$ cat src/rtl/btn_trigger.sv
// btn_trigger: synchronizes and debounces a push-button, then turns each
// accepted press into a fixed-length active pulse followed by a cooldown
// window in which further presses are ignored.
module btn_trigger #(
  parameter int DEBOUNCE_CYCLES = 1_000_000,
  parameter int HOLD_CYCLES     = 33_554_432,
  parameter int COOLDOWN_CYCLES = 117_440_512
) (
  input  logic clk,
  input  logic reset,      // synchronous, active-low
  input  logic btn_in,     // raw asynchronous button level
  output logic active,
  output logic btn_level,
  output logic busy
);

  // One counter width covers the largest terminal count of the three.
  localparam int MAX_DH = (DEBOUNCE_CYCLES > HOLD_CYCLES) ? DEBOUNCE_CYCLES : HOLD_CYCLES;
  localparam int MAX_P  = (MAX_DH > COOLDOWN_CYCLES) ? MAX_DH : COOLDOWN_CYCLES;
  localparam int CNT_W  = $clog2(MAX_P) + 1;

  localparam logic [CNT_W-1:0] DEB_TERM  = CNT_W'(DEBOUNCE_CYCLES - 1);
  localparam logic [CNT_W-1:0] HOLD_TERM = CNT_W'(HOLD_CYCLES - 1);
  localparam logic [CNT_W-1:0] COOL_TERM = CNT_W'(COOLDOWN_CYCLES - 1);

  typedef enum logic [1:0] {
    S_IDLE     = 2'd0,
    S_HOLD     = 2'd1,
    S_COOLDOWN = 2'd2
  } state_t;

  logic             r_sync1;
  logic             r_sync2;
  logic [CNT_W-1:0] r_deb_cnt;
  logic             r_btn_level;
  logic             r_level_d;
  logic [CNT_W-1:0] r_hold_cnt;
  logic [CNT_W-1:0] r_cool_cnt;
  logic             r_active;
  logic             r_busy;
  state_t           r_state;
  state_t           w_state_next;
  logic             w_press;

  // Two-flop synchronizer: the only place btn_in is sampled.
  always_ff @(posedge clk) begin
    if (!reset) begin
      r_sync1 <= 1'b0;
      r_sync2 <= 1'b0;
    end else begin
      r_sync1 <= btn_in;
      r_sync2 <= r_sync1;
    end
  end

  // Debounce: accept the new level only after DEBOUNCE_CYCLES consecutive
  // cycles of disagreement; any return to the current level restarts the count.
  always_ff @(posedge clk) begin
    if (!reset) begin
      r_deb_cnt   <= '0;
      r_btn_level <= 1'b0;
    end else if (r_sync2 == r_btn_level) begin
      r_deb_cnt <= '0;
    end else if (r_deb_cnt == DEB_TERM) begin
      r_btn_level <= r_sync2;
      r_deb_cnt   <= '0;
    end else begin
      r_deb_cnt <= r_deb_cnt + 1'b1;
    end
  end

  // Delayed copy of the debounced level for rising-edge detection.
  always_ff @(posedge clk) begin
    if (!reset) begin
      r_level_d <= 1'b0;
    end else begin
      r_level_d <= r_btn_level;
    end
  end

  // Only a 0->1 debounced transition counts as a press; releases are ignored.
  assign w_press = r_btn_level & ~r_level_d;

  // State register plus registered outputs derived from the next state,
  // so active/busy change on the same edge as the state.
  always_ff @(posedge clk) begin
    if (!reset) begin
      r_state  <= S_IDLE;
      r_active <= 1'b0;
      r_busy   <= 1'b0;
    end else begin
      r_state  <= w_state_next;
      r_active <= (w_state_next == S_HOLD);
      r_busy   <= (w_state_next != S_IDLE);
    end
  end

  // Next-state logic; presses outside IDLE are simply dropped.
  always_comb begin
    w_state_next = r_state;
    unique case (r_state)
      S_IDLE:     if (w_press) w_state_next = S_HOLD;
      S_HOLD:     if (r_hold_cnt == HOLD_TERM) w_state_next = S_COOLDOWN;
      S_COOLDOWN: if (r_cool_cnt == COOL_TERM) w_state_next = S_IDLE;
      default:    w_state_next = S_IDLE;
    endcase
  end

  // HOLD counter: zero outside HOLD, counts up while in HOLD and saturates.
  always_ff @(posedge clk) begin
    if (!reset) begin
      r_hold_cnt <= '0;
    end else if (r_state != S_HOLD) begin
      r_hold_cnt <= '0;
    end else if (r_hold_cnt != HOLD_TERM) begin
      r_hold_cnt <= r_hold_cnt + 1'b1;
    end
  end

  // COOLDOWN counter: zero outside COOLDOWN, counts up and saturates.
  always_ff @(posedge clk) begin
    if (!reset) begin
      r_cool_cnt <= '0;
    end else if (r_state != S_COOLDOWN) begin
      r_cool_cnt <= '0;
    end else if (r_cool_cnt != COOL_TERM) begin
      r_cool_cnt <= r_cool_cnt + 1'b1;
    end
  end

  assign active    = r_active;
  assign btn_level = r_btn_level;
  assign busy      = r_busy;

endmodule

$ cat config.mk
export PLATFORM = ihp-sg13g2
export DESIGN_NAME = btn_trigger
export DESIGN_NICKNAME = d
export VERILOG_FILES = /design/src/rtl/btn_trigger.sv
export SDC_FILE = /design/constraint.sdc
export NUM_CORES = 1
export LEC_CHECK = 0
export BUFFER_PORTS_ARGS = -buffer_cell sg13g2_buf_4
export CAP_MARGIN = 10
export CORE_ASPECT_RATIO = 1.25
export CORE_MARGIN = 20
export CORE_UTILIZATION = 50
export DETAILED_ROUTE_END_ITERATION = 10
export PLACE_DENSITY = 0.67
export SLEW_MARGIN = 20
export SYNTH_ARGS = -nofsm -noshare
export SYNTH_HDL_FRONTEND = slang
export SYNTH_SLANG_ARGS = --single-unit
$ cat constraint.sdc
create_clock -name clk -period 2.7 [get_ports clk]
set_clock_uncertainty 0.05 [all_clocks]
set_input_delay 0.405 -clock clk [delete_from_list [all_inputs] [get_ports clk]]
set_output_delay 0.405 -clock clk [all_outputs]
set_load 0.03 [all_outputs]
==> results of run 1 <==
[layout by cell type (no fill, tap or decap), drive strengths merged, types with 8 or more instances in the layout]
cell    instances
nand3          34
or3            13
dfrbpq         91
nor3           18
buf            41
nor4           11
xor2           26
tiehi          91
and3            8
nor2           57
and4            8
xnor2          13
nor2b          10
nand2          26
inv            23
o21ai          28
nand3b         10
a21oi          38
and2           14
nand4          30
[area by class of cell]
cell class	instances	area, µm²	share of cell area
flip-flops and latches	91	4458	0.4478
multi-input cells	365	3752	0.3769
clock buffers	17	749.3	0.07527
tie cells	91	660.4	0.06634
repair buffers	24	210.5	0.02114
inverters	18	97.98	0.009841
clock inverters	5	27.22	0.002734
[cells by family after synthesis]
| logic type | synth area share |
|---|---|
| compound gates | 0.07646 |
| xor+xnor | 0.06482 |
| buf+inv | 0.05901 |
| flops | 0.5105 |
| mux | 0.008311 |
| other cells | 0.0008311 |
| simple gates | 0.2801 |
[flip-flops by register name, summed over array words and instances (netlist names)]
signal and cells:
r_sync1 1, r_level_d 1, busy 1, r_deb_cnt 28, btn_level 1, r_sync2 1
r_state 2, r_hold_cnt 28, r_cool_cnt 28
[where the power goes]
| group | switching [µW] | internal, µW |
|---|---|---|
| logic | 18.4 | 3.69 |
| clock network | 405 | 891 |
| registers | 0.729 | 1830 |
[stage by stage]
step / power (µW) / util / cell area, µm² / worst slack (ns)
3_5_place_dp: 1864 / 0.5434 / 9179 / 0.9698
3_3_place_gp: 1864 / 0.5434 / 9179 / 1.030
5_1_grt: 3228 / 0.5894 / 9956 / 0.7379
2_1_floorplan: 1864 / - / 9386 / 1.405
4_1_cts: 3170 / 0.5894 / 9956 / 0.9687
6_report: 3146 / 0.5894 / 9956 / 0.9539
[per-layer routing]
metal | vias to the layer above | global-route usage | wire, µm | part of all wire
Metal2 | 1561 | 0.1475 | 6798 | 0.58
Metal1 | 1959 | - | - | -
Metal3 | 42 | 0.08722 | 4714 | 0.40
Metal4 | 0 | 0 | 166 | 0.014
Metal5 | - | 0 | 0 | 0
[worst register-to-register path, stage delays in order (launching register included)]
cell      delay (ns)
dfrbpq_1        0.22
and4_1          0.21
nand3_1         0.14
nor4_1          0.31
or2_1           0.23
buf_1           0.18
buf_1           0.20
nor2_1          0.07
[worst max-delay path by stage]
| stage | startpoint | endpoint | slack, ns | cells after the start |
|---|---|---|---|---|
| detailed placement | r_deb_cnt[1]$_SDFF_PP0_ | r_deb_cnt[12]$_SDFF_PP0_ | 0.97 | 7 |
| floorplan | reset | r_hold_cnt[6]$_SDFFE_PP0P_ | 1.40 | 6 |
| CTS | r_deb_cnt[0]$_SDFF_PP0_ | r_deb_cnt[8]$_SDFF_PP0_ | 0.97 | 7 |
| finish | r_deb_cnt[1]$_SDFF_PP0_ | r_deb_cnt[8]$_SDFF_PP0_ | 0.95 | 7 |
| global route | r_deb_cnt[11]$_SDFF_PP0_ | r_deb_cnt[8]$_SDFF_PP0_ | 0.74 | 7 |
| global placement | r_deb_cnt[1]$_SDFF_PP0_ | r_deb_cnt[14]$_SDFF_PP0_ | 1.03 | 7 |
==> flow_summary.json, run 1 <==
{
  "die_y_um": 187.8,
  "postCtsHoldBufs": 0,
  "root_buffer": "buf_8",
  "ant_nets": 0,
  "drv_slew": 0,
  "ys.flop_type": "dfrbpq_1",
  "crit_chain": "and4_1, nand3_1, nor4_1, or2_1, buf_1, buf_1, nor2_1",
  "clkSlewWorstSetupHoldPaths_ns": 0.03,
  "dieArea_um2": 29700,
  "end_kind": "register",
  "tns_ns": 0,
  "clock-sinks": 91,
  "status": "complete, but fails checks",
  "hold_class": "register to register",
  "initial_utilization": 0.5170,
  "h-tree-depth": 4,
  "irDropWorstVdd_uv": 10690,
  "finalCritPeriodShare": 0.6467,
  "antenna_found_initial": 0,
  "cp_top_family": "simple AND/OR/NAND/NOR gates",
  "wirelength_um": 11680,
  "syn_area_um2": 8733,
  "first_pass_iters": 4,
  "grt_pass1_wl_um": 20140,
  "num_rows": 38,
  "violations": "max-fanout violations",
  "drv_fanout": 1,
  "grt-ovfl-total": 0,
  "fin_hold_ws_ns": 0.2150,
  "dpl.cell_count": 589,
  "grt_max_degree": 17,
  "synthTopCellsByCount": "dfrbpq_1, nor2_1, a21oi_1, nand3_1, nand4_1",
  "reg2reg_to": "r_deb_cnt[8]$_SDFF_PP0_",
  "fin_crit_ns": 1.746,
  "crit_fanout": 8,
  "yosys_register_bits": 91,
  "instances_no_fill": 611,
  "worst_pin_slew_ns": 0.3618,
  "critPathSlowestCell": "nor4_1",
  "rrSetupSlack_ns": 0.95,
  "nets": 611,
  "dpl.hpwl_um": 8731,
  "cp.required_ns": 2.82,
  "postCtsSetupRepairBufs": 0,
  "netlist_top_cells_area": "dfrbpq_1, nor2_1, xor2_1, a21oi_1, nand4_1",
  "post_synth_num_cell_types": 32,
  "synth.most_common_cell": "dfrbpq_1",
  "yosys_warnings": 1,
  "nWellTaps": 0,
  "whs_path_depth": 1,
  "via_count": 3562,
  "vias_per_cell": 5.830,
  "leakagePower_uw": 0.4756,
  "cap_violations": 0,
  "seq_area_frac_synth": 0.5105,
  "setup_viol": 0,
  "core_area_um2": 16890,
  "clockBufferDepth": 2,
  "crit_path_frequent_cell": "buf_1",
  "power.density_nw_per_um2": 316.0,
  "die_width_um": 158.2,
  "first_global_vias": 3524,
  "synth_top_area_frac": 0.5105,
  "rsz0062_at_grt": "no",
  "drive_gt1_frac": 0.04910,
  "syn2layout_area_growth_pct": 14.00,
  "whs_endpoint": "r_sync2$_SDFF_PN0_",
  "max-slew-margin-rel": 0.8557,
  "crit_type": "register to register",
  "drc": 0,
  "cp-start-kind": "register",
  "yosys.area.top_type": "dfrbpq_1",
  "min_from": "r_sync1$_SDFF_PN0_",
  "gp_congestion": 0.4586,
  "clk_latency_ns": 0.30,
  "path_buf_inv": 2,
  "synth_area_per_cell_um2": 17.16,
  "numCtsBuffers": 17,
  "synth_cells": 509,
  "port_buffers": 5,
  "hold_viol_final": 0,
  "post_drt_wl_per_cell_um": 19.11,
  "track_usage": 0.05735,
  "cts_tree": "done",
  "dr.first_iter.drc_count": 204,
  "num_antenna_cells": 0,
  "critical_path_arrival_ns": 1.86,
  "cts.repair.resized": 0,
  "pin_count": 6,
  "max_freq_mhz": 572.7,
  "rr_startpoint": "r_deb_cnt[1]$_SDFF_PP0_",
  "worst_path_largest_cell_delay_ns": 0.31,
  "nFillCells": 902,
  "rr_worst_depth": 7
}
Power figures use the tool's default switching activity.
==> run 2: changes to the inputs <==
==> constraint.sdc (replaced) <==
create_clock -name clk -period 1.75 [get_ports clk]
set_clock_uncertainty 0.05 [all_clocks]
set_input_delay 0.2625 -clock clk [delete_from_list [all_inputs] [get_ports clk]]
set_output_delay 0.2625 -clock clk [all_outputs]
set_load 0.03 [all_outputs]
==> run 2 against run 1 <==
Worst setup slack got worse by 0.77 ns. Cell count is 1.1% higher. Register-to-register slack worse by 0.77 ns. First-iteration DRC count shrank 13%. Sequential cell count is the same. Global-route usage down 0.094 points. Fmax up 12%. Count of clock-buffer cells in the layout did not move. Power grew 54%. The run still ends with max-fanout violations unresolved. Wire length increased by 2.0%.
==> flow_summary.json, run 2 (synthesized netlist as in run 1, its figures left out) <==
{
  "cp_top_family": "simple AND/OR/NAND/NOR gates",
  "rsz0062_at_grt": "no",
  "first_global_vias": 3529,
  "grt_max_degree": 17,
  "worst_path_largest_cell_delay_ns": 0.30,
  "status": "complete, but fails checks",
  "initial_utilization": 0.5170,
  "root_buffer": "buf_8",
  "setup_viol": 0,
  "via_count": 3574,
  "cp.required_ns": 1.87,
  "dieArea_um2": 29700,
  "violations": "max-fanout violations",
  "drv_slew": 0,
  "h-tree-depth": 4,
  "grt-ovfl-total": 0,
  "crit_fanout": 8,
  "hold_class": "input port to register",
  "dpl.hpwl_um": 8853,
  "gp_congestion": 0.4707,
  "drive_gt1_frac": 0.05016,
  "rrSetupSlack_ns": 0.19,
  "reg_top3": "r_cool_cnt (28), r_deb_cnt (28), r_hold_cnt (28)",
  "nets": 618,
  "cts.repair.resized": 0,
  "cp-start-kind": "register",
  "leakagePower_uw": 0.4693,
  "cts_tree": "done",
  "first_pass_iters": 4,
  "clock-sinks": 91,
  "post_drt_wl_per_cell_um": 19.28,
  "postCtsSetupRepairBufs": 0,
  "finish.instance_area_um2": 10010,
  "pin_count": 6,
  "dr.first_iter.drc_count": 178,
  "num_antenna_cells": 0,
  "cap_violations": 0,
  "numCtsBuffers": 17,
  "whs_path_depth": 2,
  "drv_fanout": 1,
  "end_kind": "register",
  "ant_nets": 0,
  "nFillCells": 897,
  "critPathSlowestCell": "nor4_2",
  "fin_util": 0.5925,
  "die_width_um": 158.2,
  "reg2reg_to": "r_cool_cnt[6]$_SDFFE_PP0P_",
  "nWellTaps": 0,
  "antenna_found_initial": 0,
  "clk_latency_ns": 0.29,
  "grt_pass1_wl_um": 20040,
  "crit_type": "register to register",
  "finalCritPeriodShare": 0.8923,
  "power.density_nw_per_um2": 485.0,
  "vias_per_cell": 5.783,
  "port_buffers": 5,
  "worst_pin_slew_ns": 0.3285,
  "core_area_um2": 16890,
  "tns_ns": 0,
  "num_rows": 38,
  "irDropWorstVdd_uv": 8111,
  "drc": 0,
  "placed_cell_area_um2": 9232,
  "whs_endpoint": "r_sync1$_SDFF_PN0_",
  "track_usage": 0.05641,
  "rr_worst_depth": 6,
  "syn2layout_area_growth_pct": 14.61,
  "max-slew-margin-rel": 0.8690,
  "max_freq_mhz": 640.4,
  "clkSlewWorstSetupHoldPaths_ns": 0.03,
  "hold_viol_final": 0,
  "rr_startpoint": "r_cool_cnt[7]$_SDFFE_PP0P_",
  "fin_crit_ns": 1.561,
  "crit_chain": "nand4_1, nor4_2, and3_1, buf_1, or3_1, a21oi_1",
  "mostFrequentLayoutCells": "dfrbpq_1, tiehi, nor2_1, a21oi_1, nand3_1",
  "critical_path_arrival_ns": 1.68,
  "die_y_um": 187.8,
  "min_from": "btn_in",
  "clockBufferDepth": 2,
  "postCtsHoldBufs": 0,
  "path_buf_inv": 1,
  "wirelength_um": 11920
}
[run 2: metrics by stage]
stage                     setup slack, ns  power, µW  hold slack (ns)  cells
after floorplan                    0.4653       2875           0.1990    599
after global placement             0.2474       2876           0.2067    596
after detailed placement           0.2030       2876           0.2077    596
after CTS                          0.1948       4894          0.06125    618
after global routing              0.03693       4975          0.05470    618
final                              0.1885       4854          0.07365    618
[run 2: worst max-delay path by stage]
| stage | startpoint | to | cells after the start |
|---|---|---|---|
| floorplan | r_deb_cnt[0]$_SDFF_PP0_ | r_deb_cnt[24]$_SDFF_PP0_ | 7 |
| global placement | r_deb_cnt[0]$_SDFF_PP0_ | r_deb_cnt[13]$_SDFF_PP0_ | 6 |
| detailed placement | r_cool_cnt[7]$_SDFFE_PP0P_ | r_cool_cnt[6]$_SDFFE_PP0P_ | 6 |
| CTS | r_cool_cnt[7]$_SDFFE_PP0P_ | r_cool_cnt[6]$_SDFFE_PP0P_ | 6 |
| global route | r_hold_cnt[0]$_SDFFE_PP0P_ | r_hold_cnt[5]$_SDFFE_PP0P_ | 5 |
| finish | r_cool_cnt[7]$_SDFFE_PP0P_ | r_cool_cnt[6]$_SDFFE_PP0P_ | 6 |
[run 2: worst register-to-register path, stage by stage (launching register included)]
cell and delay [ns]:
dfrbpq_1 0.24, nand4_1 0.20, nor4_2 0.30, and3_1 0.25
buf_1 0.20, or3_1 0.14, a21oi_1 0.06
[run 2: final cells by class]
cell class                 count  area [µm²]  area share
timing repair buffer          31       263.1     0.02629
tie                           91       660.4     0.06599
inverter                      18       97.98    0.009790
sequential                    91        4458      0.4454
clock inverter                 5       27.22    0.002719
clock buffer                  17       749.3     0.07487
multi-input combinational    365        3752      0.3749
[run 2: routing by layer]
metal / vias up / routed length, µm / track usage
Metal1: 1975 / - / -
Metal2: 1553 / 6970 / 0.1433
Metal3: 46 / 4775 / 0.08637
Metal4: 0 / 170 / 0.001040
Metal5: - / 0 / 0
[run 2: where the power goes]
part | internal, µW | switching [µW]
clock | 1370 | 625
combinational | 5.84 | 28.6
sequential | 2820 | 1.02
==> run 3: changes to the inputs <==
--- a/config.mk
+++ b/config.mk
@@ -7,7 +7,6 @@
 export LEC_CHECK = 0
 export BUFFER_PORTS_ARGS = -buffer_cell sg13g2_buf_4
 export CAP_MARGIN = 10
-export CORE_ASPECT_RATIO = 1.25
 export CORE_MARGIN = 20
 export CORE_UTILIZATION = 50
 export DETAILED_ROUTE_END_ITERATION = 10
==> run 3 against run 2 <==
The run still ends with max-fanout violations unresolved. Core utilization fell by 1.9 points. Largest cell class unchanged. First-iteration DRC count down 40%. Sequential power hardly changed. Cell count increased by 0.65%. Clock power shrank 40%.
==> flow_summary.json, run 3 (synthesized netlist as in run 1, its figures left out) <==
{
  "status": "complete, but fails checks",
  "violations": "max-fanout violations",
  "drv_fanout": 1,
  "cts.repair.resized": 0,
  "hold_class": "input port to register",
  "nWellTaps": 0,
  "clock-sinks": 91,
  "first_global_vias": 3529,
  "p_total_uw": 4054,
  "comb_power_share": 0.009,
  "core_area_um2": 16900,
  "wirelength_um": 11640,
  "clk_latency_ns": 0.34,
  "crit_fanout": 8,
  "mostFrequentLayoutCells": "dfrbpq_1, tiehi, nor2_1, a21oi_1, nand3_1",
  "power.density_nw_per_um2": 418.4,
  "max_freq_mhz": 637.8,
  "swShare": 0.1324,
  "antenna_found_initial": 0,
  "h-tree-depth": 4,
  "hold_viol_final": 0,
  "crit_path_frequent_cell": "nand4_1",
  "setup_slack_ns": 0.1820,
  "finalCritPeriodShare": 0.8960,
  "grt-ovfl-total": 0,
  "worst_path_largest_cell_delay_ns": 0.30,
  "reg_top3": "r_cool_cnt (28), r_deb_cnt (28), r_hold_cnt (28)",
  "first_pass_iters": 4,
  "grt_pass1_wl_um": 19890,
  "cap_violations": 0,
  "port_buffers": 5,
  "cp-start-kind": "register",
  "power.switching_uw": 536.6,
  "track_usage": 0.05715,
  "metal3_usage": 0.08822,
  "die_y_um": 172.2,
  "crit_chain": "nand4_1, nor4_2, buf_1, nand4_1, xor2_1, nor2_1",
  "rr_startpoint": "r_deb_cnt[0]$_SDFF_PP0_",
  "tns_ns": 0,
  "top_usage_layer": "Metal2",
  "gr-usage-metal4": 0,
  "metal2_usage": 0.1471,
  "crit_path_start": "r_deb_cnt[0]$_SDFF_PP0_",
  "seqPwrFrac": 0.694,
  "critical_path_arrival_ns": 1.73,
  "vias_per_cell": 5.688,
  "fin_hold_ws_ns": 0.03183,
  "die_width_um": 172.2,
  "cts_tree": "done",
  "root_buffer": "buf_4",
  "fin_crit_ns": 1.568,
  "syn2layout_area_growth_pct": 10.95,
  "min_from": "btn_in",
  "nets": 622,
  "worst_pin_slew_ns": 0.3548,
  "clockPowerShare": 0.297,
  "dieArea_um2": 29640,
  "drv_slew": 0,
  "fin_util": 0.5732,
  "clockBufferDepth": 2,
  "drive_gt1_frac": 0.05788,
  "pre_cts_ws_ns": 0.2029,
  "post_drt_wl_per_cell_um": 18.71,
  "num_antenna_cells": 0,
  "postCtsHoldBufs": 0,
  "drc": 0,
  "cp.required_ns": 1.91,
  "gp_congestion": 0.4657,
  "grt_max_degree": 17,
  "rsz0062_at_grt": "no",
  "crit_type": "register to register",
  "initial_utilization": 0.5166,
  "dpl.hpwl_um": 8815,
  "end_kind": "register",
  "num_rows": 34,
  "ant_nets": 0,
  "setup_viol": 0,
  "pin_count": 6,
  "postCtsSetupRepairBufs": 0,
  "leakagePower_uw": 0.4851,
  "clkSlewWorstSetupHoldPaths_ns": 0.03,
  "cp_top_family": "simple AND/OR/NAND/NOR gates",
  "dr.first_iter.drc_count": 107,
  "via_count": 3538,
  "p_int_uw": 3517,
  "irDropWorstVdd_uv": 2585,
  "max-slew-margin-rel": 0.8585,
  "critPathSlowestCell": "nor4_2",
  "nFillCells": 920,
  "numCtsBuffers": 17,
  "path_buf_inv": 1
}
## run 3: changes by cell type in the layout (fill, tap and decap cells not counted), sizes merged
cell,before,now
buf,48,52
## run 3: layout make-up
type | instances | area (µm²) | area share
sequential | 91 | 4458 | 0.4601
multi-input combinational | 365 | 3752 | 0.3873
tie | 91 | 660.4 | 0.06816
clock buffer | 17 | 391.9 | 0.04045
timing repair buffer | 35 | 301.2 | 0.03109
inverter | 18 | 97.98 | 0.01011
clock inverter | 5 | 27.22 | 0.002809
## run 3: routing by layer
metal,up-vias,share of wire,wire length (µm)
Metal1,1980,-,-
Metal5,-,0,0
Metal3,26,0.42,4928
Metal2,1532,0.57,6613
Metal4,0,0.0083,97
## run 3: final timing paths
kind	endpoint	slack, ns	cells after the start
worst max-delay path	r_deb_cnt[22]$_SDFF_PP0_	0.18	6
worst min-delay path	r_sync1$_SDFF_PN0_	0.03	2
worst max register to register	r_deb_cnt[22]$_SDFF_PP0_	0.18	6
worst min register to register	r_sync2$_SDFF_PN0_	0.21	1
## run 3: through the flow
stage / cells / cell area [µm²]
floorplan: 599 / 9386
global placement: 600 / 9270
detailed placement: 600 / 9270
CTS: 622 / 9689
global route: 622 / 9689
finish: 622 / 9689
## run 3: worst register-to-register path, stage delays in order (launching register included)
cell and delay [ns]:
dfrbpq_1 0.24, nand4_1 0.28, nor4_2 0.30, buf_1 0.22, nand4_1 0.16, xor2_1 0.12, nor2_1 0.07
## run 3: power by group through the flow
stage	combinational, µW	clock [µW]	sequential, µW
after floorplan	31.0	0	2840
after global placement	31.7	0	2840
after detailed placement	31.7	0	2840
after CTS	31.8	1240	2810
after global routing	40.5	1320	2810
final	34.5	1210	2810
